--- config.mk ---
export PLATFORM = asap7
export DESIGN_NAME = rd_capture_lgc_flat
export DESIGN_NICKNAME = d
export VERILOG_FILES = /design/src/rtl/rd_capture_lgc_pkg.sv /design/src/rtl/rd_capture_lgc_if.sv /design/src/rtl/rd_capture_lgc_lat_cntr.sv /design/src/rtl/rd_capture_lgc.sv /design/src/flat_wrapper.sv
export SDC_FILE = /design/constraint.sdc
export NUM_CORES = 1
export LEC_CHECK = 0
export ABC_AREA = 1
export BUFFER_PORTS_ARGS = -buffer_cell BUFx2_ASAP7_75t_R
export CAP_MARGIN = 40
export CORE_AREA = 1 1 7.4 10.7
export CORNER = TC
export CTS_BUF_LIST = BUFx16f_ASAP7_75t_R
export DETAILED_ROUTE_END_ITERATION = 6
export DIE_AREA = 0 0 8.4 11.7
export GPL_TIMING_DRIVEN = 0
export REMOVE_ABC_BUFFERS = 1
export SLEW_MARGIN = 30
export SYNTH_ARGS = -nofsm -noshare
export SYNTH_HDL_FRONTEND = slang
export SYNTH_SLANG_ARGS = --single-unit
export TNS_END_PERCENT = 1
--- constraint.sdc ---
# times in ps, capacitances in fF
create_clock -name clk -period 290 [get_ports clk]
set_input_delay 29 -clock clk [delete_from_list [all_inputs] [get_ports clk]]
set_output_delay 29 -clock clk [all_outputs]
set_load 5 [all_outputs]
--- src/rtl/rd_capture_lgc_pkg.sv ---
// Shared types and elaboration helpers for the DDR5 read-burst capture block.
package rd_capture_lgc_pkg;

    typedef enum logic [1:0] {
        ST_IDLE = 2'd0,
        ST_WAIT = 2'd1,
        ST_CAPT = 2'd2
    } state_e;

    // Position of each beat inside a clk-cycle beat pair.
    localparam int RISE_OFS = 0;
    localparam int FALL_OFS = 1;

    function automatic bit bl_legal(input int bl);
        return (bl >= 2) && ((bl % 2) == 0);
    endfunction

    // Beat-pair counter must hold BL/2 without wrapping.
    function automatic int bcnt_w(input int bl);
        return $clog2(bl / 2) + 1;
    endfunction

endpackage

--- src/rtl/rd_capture_lgc_if.sv ---
// Read-capture bus: command side, deserializer beats and read-return outputs.
// The DBI flag signals exist only when RD_DBI_EN is defined.
interface rd_capture_lgc_if #(
    parameter int BL   = 2,
    parameter int DQ_W = 8,
    parameter int CLW  = 6
);
    logic                 rd_cmd;
    logic [CLW-1:0]       cl;
    logic                 rd_rdy;
    logic [DQ_W-1:0]      dq_rise;
    logic [DQ_W-1:0]      dq_fall;
`ifdef RD_DBI_EN
    logic                 dbi_n_rise;
    logic                 dbi_n_fall;
`endif
    logic [BL*DQ_W-1:0]   rd_data;
    logic                 rd_valid;
    logic                 rd_ovf;

`ifdef RD_DBI_EN
    modport master (output rd_cmd, cl, dq_rise, dq_fall, dbi_n_rise, dbi_n_fall,
                    input  rd_rdy, rd_data, rd_valid, rd_ovf);
    modport slave  (input  rd_cmd, cl, dq_rise, dq_fall, dbi_n_rise, dbi_n_fall,
                    output rd_rdy, rd_data, rd_valid, rd_ovf);
`else
    modport master (output rd_cmd, cl, dq_rise, dq_fall,
                    input  rd_rdy, rd_data, rd_valid, rd_ovf);
    modport slave  (input  rd_cmd, cl, dq_rise, dq_fall,
                    output rd_rdy, rd_data, rd_valid, rd_ovf);
`endif
endinterface

--- src/rtl/rd_capture_lgc_lat_cntr.sv ---
// Loadable down-counter that saturates at zero; used for CAS wait and beat-pair count.
module rd_capture_lgc_lat_cntr #(
    parameter int W = 6
) (
    input  logic         clk,
    input  logic         rst,
    input  logic         load,
    input  logic [W-1:0] load_val,
    input  logic         en,
    output logic [W-1:0] cnt,
    output logic         zero
);
    logic [W-1:0] cnt_q;

    always_ff @(posedge clk) begin
        if (!rst) begin
            cnt_q <= '0;
        end else if (load) begin
            cnt_q <= load_val;
        end else if (en && (cnt_q != '0)) begin
            cnt_q <= cnt_q - 1'b1;
        end
    end

    assign cnt  = cnt_q;
    assign zero = (cnt_q == '0);
endmodule

--- src/rtl/rd_capture_lgc.sv ---
// Captures one DDR5 read burst after a programmable CAS latency and pulses rd_valid.
// Define RD_DBI_EN to add read-DBI inversion of beats flagged with dbi_n=0.
//
//   state   | meaning
//   IDLE    | ready for rd_cmd; rd_rdy=1
//   WAIT    | counting down the latched CAS latency
//   CAPT    | sampling one rise/fall beat pair per clk
module rd_capture_lgc
    import rd_capture_lgc_pkg::*;
#(
    parameter int BL   = 2,
    parameter int DQ_W = 8,
    parameter int CLW  = 6
) (
    input  logic               clk,
    input  logic               rst,
    rd_capture_lgc_if.slave    bus
);
    localparam int NPAIR = BL / 2;
    localparam int BW    = bcnt_w(BL);

    generate
        if (!bl_legal(BL)) begin : g_bl_chk
            $error("rd_capture_lgc: BL must be even and >= 2");
        end
    endgenerate

    state_e               state_q;
    logic                 rd_valid_q;
    logic                 rd_ovf_q;
    logic [BL*DQ_W-1:0]   rd_data_q;

    logic [CLW-1:0]       wcnt;
    logic                 wzero;
    logic [BW-1:0]        bcnt;
    logic                 bzero;
    logic                 rdy;
    logic                 accept;
    logic                 wait_done;
    logic                 capt_last;
    logic                 capt_entry;
    logic [BW-1:0]        beat_idx;
    logic [NPAIR-1:0]     pair_we;
    logic [DQ_W-1:0]      rise_beat;
    logic [DQ_W-1:0]      fall_beat;

    assign rdy        = (state_q == ST_IDLE);
    assign accept     = bus.rd_cmd && rdy;
    // Zero checks are a safe exit should a counter ever be empty in that state.
    assign wait_done  = (state_q == ST_WAIT) && ((wcnt == CLW'(1)) || wzero);
    assign capt_last  = (state_q == ST_CAPT) && ((bcnt == BW'(1)) || bzero);
    assign capt_entry = (accept && (bus.cl == '0)) || wait_done;
    assign beat_idx   = BW'(NPAIR) - bcnt;

`ifdef RD_DBI_EN
    assign rise_beat = bus.dbi_n_rise ? bus.dq_rise : ~bus.dq_rise;
    assign fall_beat = bus.dbi_n_fall ? bus.dq_fall : ~bus.dq_fall;
`else
    assign rise_beat = bus.dq_rise;
    assign fall_beat = bus.dq_fall;
`endif

    always_comb begin
        pair_we = '0;
        for (int k = 0; k < NPAIR; k++) begin
            pair_we[k] = (state_q == ST_CAPT) && (beat_idx == BW'(k));
        end
    end

    rd_capture_lgc_lat_cntr #(.W(CLW)) u_wait_cntr (
        .clk      (clk),
        .rst      (rst),
        .load     (accept),
        .load_val (bus.cl),
        .en       (state_q == ST_WAIT),
        .cnt      (wcnt),
        .zero     (wzero)
    );

    rd_capture_lgc_lat_cntr #(.W(BW)) u_beat_cntr (
        .clk      (clk),
        .rst      (rst),
        .load     (capt_entry),
        .load_val (BW'(NPAIR)),
        .en       (state_q == ST_CAPT),
        .cnt      (bcnt),
        .zero     (bzero)
    );

    always_ff @(posedge clk) begin
        if (!rst) begin
            state_q    <= ST_IDLE;
            rd_valid_q <= 1'b0;
            rd_ovf_q   <= 1'b0;
            rd_data_q  <= '0;
        end else begin
            rd_valid_q <= capt_last;
            rd_ovf_q   <= bus.rd_cmd && !rdy;
            case (state_q)
                ST_IDLE: if (accept) state_q <= (bus.cl == '0) ? ST_CAPT : ST_WAIT;
                ST_WAIT: if (wait_done) state_q <= ST_CAPT;
                ST_CAPT: if (capt_last) state_q <= ST_IDLE;
                default: state_q <= ST_IDLE;
            endcase
            for (int k = 0; k < NPAIR; k++) begin
                if (pair_we[k]) begin
                    rd_data_q[(2*k+RISE_OFS)*DQ_W +: DQ_W] <= rise_beat;
                    rd_data_q[(2*k+FALL_OFS)*DQ_W +: DQ_W] <= fall_beat;
                end
            end
        end
    end

    assign bus.rd_rdy   = rdy;
    assign bus.rd_valid = rd_valid_q;
    assign bus.rd_ovf   = rd_ovf_q;
    assign bus.rd_data  = rd_data_q;
endmodule

--- src/flat_wrapper.sv ---
// flat-port wrapper written by rule: the top's interface ports become plain ports
module rd_capture_lgc_flat import rd_capture_lgc_pkg::*;
#(
    parameter int BL   = 2,
    parameter int DQ_W = 8,
    parameter int CLW  = 6
)
  (clk, rst, bus_rd_cmd, bus_cl, bus_dq_rise, bus_dq_fall, bus_rd_rdy, bus_rd_data, bus_rd_valid, bus_rd_ovf);
  rd_capture_lgc_if #(.BL(BL), .DQ_W(DQ_W), .CLW(CLW)) bus_i ();
  input  logic clk;
  input  logic rst;
  input wire logic [$bits(bus_i.rd_cmd)-1:0] bus_rd_cmd;
  input wire logic [$bits(bus_i.cl)-1:0] bus_cl;
  input wire logic [$bits(bus_i.dq_rise)-1:0] bus_dq_rise;
  input wire logic [$bits(bus_i.dq_fall)-1:0] bus_dq_fall;
  output wire logic [$bits(bus_i.rd_rdy)-1:0] bus_rd_rdy;
  output wire logic [$bits(bus_i.rd_data)-1:0] bus_rd_data;
  output wire logic [$bits(bus_i.rd_valid)-1:0] bus_rd_valid;
  output wire logic [$bits(bus_i.rd_ovf)-1:0] bus_rd_ovf;
  assign bus_i.rd_cmd = bus_rd_cmd;
  assign bus_i.cl = bus_cl;
  assign bus_i.dq_rise = bus_dq_rise;
  assign bus_i.dq_fall = bus_dq_fall;
  assign bus_rd_rdy = bus_i.rd_rdy;
  assign bus_rd_data = bus_i.rd_data;
  assign bus_rd_valid = bus_i.rd_valid;
  assign bus_rd_ovf = bus_i.rd_ovf;
  rd_capture_lgc #(.BL(BL), .DQ_W(DQ_W), .CLW(CLW)) u_core (.clk(clk), .rst(rst), .bus(bus_i));
endmodule
==> impl_metrics.env, run 1 <==
export IMPL_grt_overflow=0
export IMPL_worst_pin_slew_ps=136
export IMPL_tns_ps=0
export IMPL_vias_per_cell=5.20
export IMPL_fin_nets=225
export IMPL_netlist_top_cells_count="INVx1, DFFHQNx1, OA211x2, OR3x1, NOR2x1"
export IMPL_drtAntennaViolNets=0
export IMPL_root_buffer="BUFx16f"
export IMPL_status="completed"
export IMPL_drt_pre_antenna_iters=3
export IMPL_grt_pass1_vias=1426
export IMPL_clk_latency_ps=38
export IMPL_netlist_top_cells_area="DFFHQNx1, OA211x2, OR3x1, INVx1, NOR2x1"
export IMPL_p_int_mw=0.234
export IMPL_dr_total_vias=1399
export IMPL_rsz0062_at_grt="false"
export IMPL_wl_m3_microns=176
export IMPL_ir_worst_vdd_mv=3.36
export IMPL_cts_num_sinks=27
export IMPL_fmax_ghz=4.29
export IMPL_crit_required_ps=322
export IMPL_post_route_period_util_pct=80.3
export IMPL_coreArea_sq_um=60.2
export IMPL_track_usage_pct=4.87
export IMPL_post_cts_repair_setup_buffers=0
export IMPL_power_frac_clock_pct=32.8
export IMPL_slew_violations=0
export IMPL_netlist_instances=159
export IMPL_whs_path_depth=4
export IMPL_numCtsBuffers=3
export IMPL_routedWlPerCell_microns=1.40
export IMPL_crit_type="flip-flop to flip-flop"
export IMPL_m2Wirelength_microns=151
export IMPL_path_max_fanout=19
export IMPL_min_from="bus_cl[5]"
export IMPL_synth_async_sr_flop_share_pct=0
export IMPL_cts_tree="done"
export IMPL_slew_limit_headroom_pct=57.4
export IMPL_crit_arrival_ps=265
export IMPL_yosysWarnings=1
export IMPL_critPathCaptureType="flip-flop"
export IMPL_start_util_pct=33.6
export IMPL_seq_power_share_pct=39.8
export IMPL_h_tree_depth=1
export IMPL_place_ws_ps=55.9
export IMPL_clockBufferDepth=2
export IMPL_fp_dieH_microns=11.7
export IMPL_hold_violations=0
export IMPL_route_detailed_drc=0
export IMPL_power_frac_comb_pct=27.4
export IMPL_drt_wl_total_microns=377
export IMPL_start_kind="flip-flop"
export IMPL_fin_ws_ps=57.1
export IMPL_die_area_sq_um=98.3
export IMPL_num_antenna_cells=0
export IMPL_switching_share_pct=31.9
export IMPL_timing_rr_start="u_core.state_q[1]$_SDFFE_PN0P_"
export IMPL_ys_seq_area_share_pct=38.9
export IMPL_path_clk_slew_ps=12
export IMPL_period_needed_ps=233
export IMPL_finClkSkew_ps=2.86
export IMPL_place_gp_congestion=0.498
export IMPL_hold_end="u_core.u_wait_cntr.cnt[5]$_SDFFE_PN0P_"
export IMPL_p_leak_nw=22.0
export IMPL_drv_cap=0
export IMPL_dp_hpwl_microns=293
export IMPL_synth_area_sq_um=20.2
export IMPL_ios=44
export IMPL_worstRegToRegCells=4
export IMPL_wl_m4_microns=34
export IMPL_synth_top_area_share_pct=38.9
export IMPL_synthFlopType="DFFHQNx1"
export IMPL_drt_iter0_markers=25
export IMPL_r2r_end="u_core.bus.rd_data[9]$_SDFFE_PN0P_"
export IMPL_yosys_area_top_type="DFFHQNx1"
export IMPL_ys_ff_latch=27
export IMPL_portBuffers=43
export IMPL_synth_most_common_cell="INVx1"
export IMPL_num_rows=35
export IMPL_syn_to_final_growth_pct=26.9
export IMPL_reg2reg_slack_ps=57
export IMPL_grt_first_pass_wirelength_microns=613
export IMPL_hold_class="primary input to flip-flop"
export IMPL_layout_drive_gt1_share_pct=41.2
export IMPL_setup_viol=0
export IMPL_avgSynthCellArea_sq_um=0.127
export IMPL_grt_max_degree=23
export IMPL_cts_resized=0
export IMPL_p_sw_mw=0.110
export IMPL_hold_buffers=0
export IMPL_powerDensity_nw_per_um2=13400
export IMPL_yosysUniqueCellTypes=24
export IMPL_die_w_microns=8.40
-- worst max-delay path, cell delays in order (launching register included) --
cell and delay [ps]:
DFFHQNx1 70, INVx3 16, NAND2x2 42, NOR2x2 47, OA211x2 49
-- kinds of logic after synthesis --
family,share of synthesized area (%)
xor+xnor,1.59
simple gates,25.9
buf+inv,10.8
compound gates,22.8
flops,38.9
-- power groups by stage --
stage	Clock, mW	Combinational, mW	Sequential [mW]
after floorplan	0	0.0795	0.139
after global placement	0	0.0948	0.140
after detailed placement	0	0.0948	0.140
after CTS	0.114	0.0951	0.138
after global routing	0.117	0.0991	0.138
final	0.113	0.0941	0.137
-- cells in the final DEF (no fill, tap or decap), types with 3 or more instances in the layout --
cell type,synthesis,layout
OAI21x1,6,6
OA211x2,17,17
BUFx2,3,43
INVx1,28,28
AO21x1,6,6
NOR2x1,13,13
NAND2x1,7,7
BUFx16f,0,3
AOI21x1,9,9
NOR2x2,5,5
OR3x1,16,16
DFFHQNx1,27,27
NAND2x2,5,5
-- worst max path at each step --
stage | from | end | slack [ps] | cells past startpoint
6_report | u_core.state_q[1]$_SDFFE_PN0P_ | u_core.bus.rd_data[9]$_SDFFE_PN0P_ | 57 | 4
5_1_grt | u_core.state_q[1]$_SDFFE_PN0P_ | u_core.bus.rd_data[9]$_SDFFE_PN0P_ | 43 | 4
3_3_place_gp | u_core.state_q[1]$_SDFFE_PN0P_ | u_core.bus.rd_data[7]$_SDFFE_PN0P_ | 55 | 4
3_5_place_dp | u_core.state_q[1]$_SDFFE_PN0P_ | u_core.bus.rd_data[2]$_SDFFE_PN0P_ | 56 | 4
2_1_floorplan | u_core.state_q[1]$_SDFFE_PN0P_ | u_core.u_wait_cntr.cnt[0]$_SDFFE_PN0P_ | 76 | 4
4_1_cts | u_core.state_q[1]$_SDFFE_PN0P_ | u_core.bus.rd_data[1]$_SDFFE_PN0P_ | 54 | 4
-- cell type report --
cell class | instances | area, sq um
fill | 350 | 34.5
inverter | 31 | 1.44
clock buffer | 3 | 0.962
tap | 70 | 2.04
clock inverter | 1 | 0.0583
multi-input combinational | 94 | 10.2
timing repair buffer | 43 | 3.13
sequential | 27 | 7.87
-- state kept, by name, indices dropped and copies added (netlist names) --
name	count
u_core.state_q	2
u_core.u_wait_cntr.cnt	6
u_core.bus.rd_valid	1
u_core.u_beat_cntr.cnt	1
u_core.bus.rd_ovf	1
u_core.bus.rd_data	16
-- per-stage QoR --
step	power [mW]	instance area, sq um	hold slack (ps)	std cells	util (%)
finish	0.344	25.7	31.7	269	42.7
global route	0.354	25.7	31.6	269	42.7
CTS	0.347	25.7	31.6	269	42.7
detailed placement	0.235	24.7	60.7	265	41.0
global placement	0.235	24.7	60.8	265	41.0
floorplan	0.218	19.5	33.3	152	-
-- layer usage --
layer	track usage, %	up-vias	part of all wire (%)
M1	-	597	-
M2	9.96	719	40
M3	10.1	65	47
M4	1.82	18	9.0
M5	1.81	0	4.2
M6	0	0	0
M7	0	-	0
(Power assumes the default switching activity.)
==> inputs of run 2 (changes only) <==
==> constraint.sdc (replaced) <==
# times in ps, capacitances in fF
create_clock -name clk -period 200 [get_ports clk]
set_input_delay 20 -clock clk [delete_from_list [all_inputs] [get_ports clk]]
set_output_delay 20 -clock clk [all_outputs]
set_load 5 [all_outputs]
==> impl_metrics.env, run 2 (same netlist as run 1, synthesis figures left out) <==
export IMPL_status="finished with violations"
export IMPL_violations="negative setup slack"
export IMPL_p_total_mw=0.533
export IMPL_critPathCaptureType="flip-flop"
export IMPL_finClkSkew_ps=2.03
export IMPL_fin_hold_ws_ps=22.0
export IMPL_dr_total_vias=1510
export IMPL_most_common_layout_cells="BUFx2, INVx1, DFFHQNx1"
export IMPL_crit_arrival_ps=236
export IMPL_wl_m4_microns=34
export IMPL_fin_ws_ps=-3.54
export IMPL_path_max_fanout=4
export IMPL_fin_nets=244
export IMPL_fillers=356
export IMPL_p_leak_nw=25.9
export IMPL_path_clk_slew_ps=13
export IMPL_syn_to_final_growth_pct=37.8
export IMPL_numCtsBuffers=3
export IMPL_slew_limit_headroom_pct=75.3
export IMPL_routedWlPerCell_microns=1.38
export IMPL_rsz0062_at_grt="true"
export IMPL_grt_pass1_vias=1503
export IMPL_grt_overflow=0
export IMPL_multi_input_area_sq_um=10.4
export IMPL_portBuffers=43
export IMPL_switching_share_pct=31.4
export IMPL_reg2reg_slack_ps=-4
export IMPL_fmax_ghz=4.91
export IMPL_drt_wl_total_microns=397
export IMPL_drt_iter0_markers=27
export IMPL_crit_type="flip-flop to flip-flop"
export IMPL_layout_commonest_cell="BUFx2"
export IMPL_hold_end="u_core.u_wait_cntr.cnt[5]$_SDFFE_PN0P_"
export IMPL_setup_viol=7
export IMPL_largest_reg_flops=16
export IMPL_vias_per_cell=5.24
export IMPL_powerDensity_nw_per_um2=19100
export IMPL_wl_m3_microns=195
export IMPL_hold_class="primary input to flip-flop"
export IMPL_p_int_mw=0.365
export IMPL_min_from="bus_cl[5]"
export IMPL_clockBufferDepth=2
export IMPL_register_area_sq_um=7.92
export IMPL_clk_latency_ps=38
export IMPL_grt_max_degree=23
export IMPL_m2Wirelength_microns=151
export IMPL_tns_ps=-12.0
export IMPL_power_frac_comb_pct=32.5
export IMPL_start_util_pct=33.6
export IMPL_r2r_end="u_core.u_wait_cntr.cnt[2]$_SDFFE_PN0P_"
export IMPL_whs_path_depth=4
export IMPL_track_usage_pct=5.08
export IMPL_hold_violations=0
export IMPL_period_needed_ps=204
export IMPL_num_antenna_cells=0
export IMPL_final_core_util_pct=46.3
export IMPL_dp_hpwl_microns=293
export IMPL_place_ws_ps=-34.1
export IMPL_seq_power_share_pct=36.8
export IMPL_grt_first_pass_wirelength_microns=638
export IMPL_post_route_period_util_pct=102
export IMPL_cts_tree="done"
export IMPL_timing_rr_start="u_core.state_q[1]$_SDFFE_PN0P_"
export IMPL_ir_worst_vdd_mv=4.93
export IMPL_hold_buffers=0
export IMPL_slew_violations=0
export IMPL_worstRegToRegCells=6
export IMPL_num_rows=35
export IMPL_power_frac_clock_pct=30.7
export IMPL_worst_pin_slew_ps=79.0
export IMPL_ios=44
export IMPL_dr_max_layer_used="M5"
export IMPL_crit_required_ps=232
export IMPL_coreArea_sq_um=60.2
export IMPL_root_buffer="BUFx16f"
export IMPL_h_tree_depth=1
export IMPL_route_detailed_drc=0
export IMPL_start_kind="flip-flop"
export IMPL_place_gp_congestion=0.498
export IMPL_drt_pre_antenna_iters=4
export IMPL_layout_drive_gt1_share_pct=49.5
export IMPL_die_w_microns=8.40
export IMPL_p_sw_mw=0.167
export IMPL_die_area_sq_um=98.3
export IMPL_fp_dieH_microns=11.7
export IMPL_drtAntennaViolNets=0
export IMPL_cts_num_sinks=27
export IMPL_drv_cap=0
## run 2: worst max-delay path, stage by stage (launching register included)
cell and delay (ps):
DFFHQNx2 73, AND2x4 30, NAND2x2 13, OAI21x1 24
BUFx3 27, OAI21x1 16, NOR2x2 13
## run 2: area by class of cell
type	instances	area share, %
multi-input cells	94	37.3
well taps	70	7.32
clock buffers	3	3.45
clock inverters	1	0.209
flip-flops and latches	27	28.4
inverters	31	5.23
repair buffers	62	18.0
## run 2: how the worst max path moves through the flow
stage / start / end / slack [ps] / depth (start not counted)
floorplan: u_core.state_q[1]$_SDFFE_PN0P_ / u_core.u_wait_cntr.cnt[0]$_SDFFE_PN0P_ / -14 / 4
global placement: u_core.state_q[1]$_SDFFE_PN0P_ / u_core.bus.rd_data[7]$_SDFFE_PN0P_ / -35 / 4
detailed placement: u_core.state_q[1]$_SDFFE_PN0P_ / u_core.bus.rd_data[2]$_SDFFE_PN0P_ / -34 / 4
CTS: u_core.state_q[1]$_SDFFE_PN0P_ / u_core.u_wait_cntr.cnt[2]$_SDFFE_PN0P_ / -9 / 7
global route: u_core.state_q[1]$_SDFFE_PN0P_ / u_core.u_wait_cntr.cnt[2]$_SDFFE_PN0P_ / -10 / 7
finish: u_core.state_q[1]$_SDFFE_PN0P_ / u_core.u_wait_cntr.cnt[2]$_SDFFE_PN0P_ / -4 / 6
## run 2: timing repair
item	CTS	global route
setup buffers	15	4
pin swaps	12	14
resized for setup	8	0
setup endpoints to repair	23	21
hold endpoints to repair	0	0
## run 2: power groups by stage
stage | registers [mW] | clock network, mW | logic [mW]
after detailed placement | 0.203 | 0 | 0.137
final | 0.196 | 0.164 | 0.173
after floorplan | 0.201 | 0 | 0.115
after global placement | 0.203 | 0 | 0.137
after CTS | 0.197 | 0.166 | 0.168
after global routing | 0.197 | 0.170 | 0.182
## run 2: stage by stage
stage          cells  cell area, sq um
5_1_grt          288              27.9
4_1_cts          284              27.5
3_3_place_gp     265              24.7
3_5_place_dp     265              24.7
6_report         288              27.9
2_1_floorplan    152              19.5
## run 2: metal layers
metal | vias up | global-route usage [%]
M1 | 635 | -
M2 | 784 | 10.2
M3 | 73 | 10.8
M4 | 18 | 1.82
M5 | 0 | 1.81
M6 | 0 | 0
M7 | - | 0
==> inputs of run 3 (changes only) <==
--- a/config.mk
+++ b/config.mk
@@ -19,4 +19,3 @@
 export SYNTH_ARGS = -nofsm -noshare
 export SYNTH_HDL_FRONTEND = slang
 export SYNTH_SLANG_ARGS = --single-unit
-export TNS_END_PERCENT = 1
==> constraint.sdc (replaced) <==
# times in ps, capacitances in fF
create_clock -name clk -period 200 [get_ports clk]
set_input_delay 10 -clock clk [delete_from_list [all_inputs] [get_ports clk]]
set_output_delay 10 -clock clk [all_outputs]
set_load 5 [all_outputs]
==> impl_metrics.env, run 3 (same netlist as run 1, synthesis figures left out) <==
export IMPL_status="finished with violations"
export IMPL_violations="negative setup slack"
export IMPL_clk_latency_ps=38
export IMPL_crit_type="flip-flop to flip-flop"
export IMPL_final_core_util_pct=47.6
export IMPL_grt_pass1_vias=1521
export IMPL_grt_overflow=0
export IMPL_grt_first_pass_wirelength_microns=637
export IMPL_num_antenna_cells=0
export IMPL_worstPathCellList="BUFx6f > NAND2x2 > NOR2x2 > BUFx6f > OA211x2"
export IMPL_h_tree_depth=1
export IMPL_fin_ws_ps=-3.59
export IMPL_setup_viol=20
export IMPL_dp_hpwl_microns=293
export IMPL_multi_input_area_sq_um=10.5
export IMPL_slew_violations=0
export IMPL_die_area_sq_um=98.3
export IMPL_path_clk_slew_ps=13
export IMPL_rsz0062_at_grt="true"
export IMPL_critPathCaptureType="flip-flop"
export IMPL_route_detailed_drc=0
export IMPL_slowest_delay_ps=72
export IMPL_drv_cap=0
export IMPL_cp_num_buf_inv=2
export IMPL_layout_drive_gt1_share_pct=51.6
export IMPL_start_kind="flip-flop"
export IMPL_cp_top_family="flip-flops"
export IMPL_drtAntennaViolNets=0
export IMPL_slew_limit_headroom_pct=75.3
export IMPL_drt_wl_total_microns=405
export IMPL_vias_per_cell=5.15
export IMPL_most_common_layout_cells="BUFx2, INVx1, DFFHQNx1"
export IMPL_p_total_mw=0.553
export IMPL_crit_required_ps=232
export IMPL_fin_hold_ws_ps=11.4
export IMPL_coreArea_sq_um=60.2
export IMPL_die_w_microns=8.40
export IMPL_num_rows=35
export IMPL_drt_pre_antenna_iters=3
export IMPL_start_util_pct=33.6
export IMPL_register_area_sq_um=7.92
export IMPL_hold_class="primary input to flip-flop"
export IMPL_post_route_period_util_pct=102
export IMPL_syn_to_final_growth_pct=41.6
export IMPL_portBuffers=43
export IMPL_cts_tree="done"
export IMPL_p_leak_nw=27.3
export IMPL_root_buffer="BUFx16f"
export IMPL_fp_dieH_microns=11.7
export IMPL_powerDensity_nw_per_um2=19300
export IMPL_cp_slowest_cell="DFFHQNx2"
export IMPL_ir_worst_vdd_mv=5.09
export IMPL_layout_commonest_cell="BUFx2"
export IMPL_track_usage_pct=5.07
export IMPL_crit_arrival_ps=236
export IMPL_path_max_fanout=16
export IMPL_cpMostUsedCell="BUFx6f"
export IMPL_hold_buffers=0
export IMPL_dr_total_vias=1520
export IMPL_hold_violations=0
export IMPL_ios=44
export IMPL_finClkSkew_ps=2.45
export IMPL_numCtsBuffers=3
export IMPL_fmax_ghz=4.91
export IMPL_period_needed_ps=204
export IMPL_worst_pin_slew_ps=79.1
export IMPL_fillers=350
export IMPL_fin_nets=251
export IMPL_drt_iter0_markers=20
export IMPL_clockBufferDepth=2
export IMPL_cts_num_sinks=27
export IMPL_place_gp_congestion=0.498
export IMPL_largest_reg_flops=16
export IMPL_routedWlPerCell_microns=1.37
export IMPL_grt_max_degree=23
run 3: cell types whose count changed in the layout (fill, tap and decap cells not counted), sizes merged:
cell  before  now
BUF       65   72
run 3: worst register-to-register path, stage by stage (launching register included):
cell and delay, ps:
DFFHQNx2 72, BUFx6f 27, NAND2x2 21, NOR2x2 16, BUFx6f 27, OA211x2 36
run 3: per-stage QoR:
| stage | worst slack (ps) | TNS (ps) | cell area (sq um) | cells |
|---|---|---|---|---|
| finish | -3.59 | -48.9 | 28.7 | 295 |
| global route | -8.98 | -146 | 28.7 | 295 |
| CTS | -9.38 | -106 | 27.8 | 287 |
| detailed placement | -34.1 | -668 | 24.7 | 265 |
| global placement | -35.1 | -684 | 24.7 | 265 |
| floorplan | -14.3 | -145 | 19.5 | 152 |
run 3: final cells by class:
class	count	area share, %
multi-input combinational	94	36.5
clock inverter	1	0.203
inverter	31	5.09
sequential	27	27.6
tap	70	7.12
clock buffer	3	3.36
timing repair buffer	69	20.1
run 3: power by group:
part	internal, mW	switching (mW)	total [mW]
logic	0.0938	0.0991	0.193
clock network	0.106	0.0584	0.164
registers	0.180	0.0155	0.196
run 3: path summary, 6_finish.rpt:
path | startpoint | slack, ps | cells past startpoint | endpoint
worst max-delay path | u_core.state_q[0]$_SDFFE_PN0P_ | -4 | 5 | u_core.bus.rd_data[9]$_SDFFE_PN0P_
worst min-delay path | bus_cl[5] | 11 | 4 | u_core.u_wait_cntr.cnt[5]$_SDFFE_PN0P_
worst max register to register | u_core.state_q[0]$_SDFFE_PN0P_ | -4 | 5 | u_core.bus.rd_data[9]$_SDFFE_PN0P_
worst min register to register | u_core.u_wait_cntr.cnt[3]$_SDFFE_PN0P_ | 74 | 2 | u_core.u_wait_cntr.cnt[3]$_SDFFE_PN0P_
run 3: repair_timing:
item	CTS	global route
resized for setup	10	1
gates cloned	0	0
pin swaps	10	9
setup endpoints to repair	23	21
setup buffers	18	8
run 3: layer usage:
metal	global-route usage [%]	vias to the layer above	wire length [microns]
M1	-	649	-
M2	10.0	786	152
M3	10.9	67	202
M5	1.81	0	15
M4	1.82	18	33
M6	0	0	0
M7	0	-	0
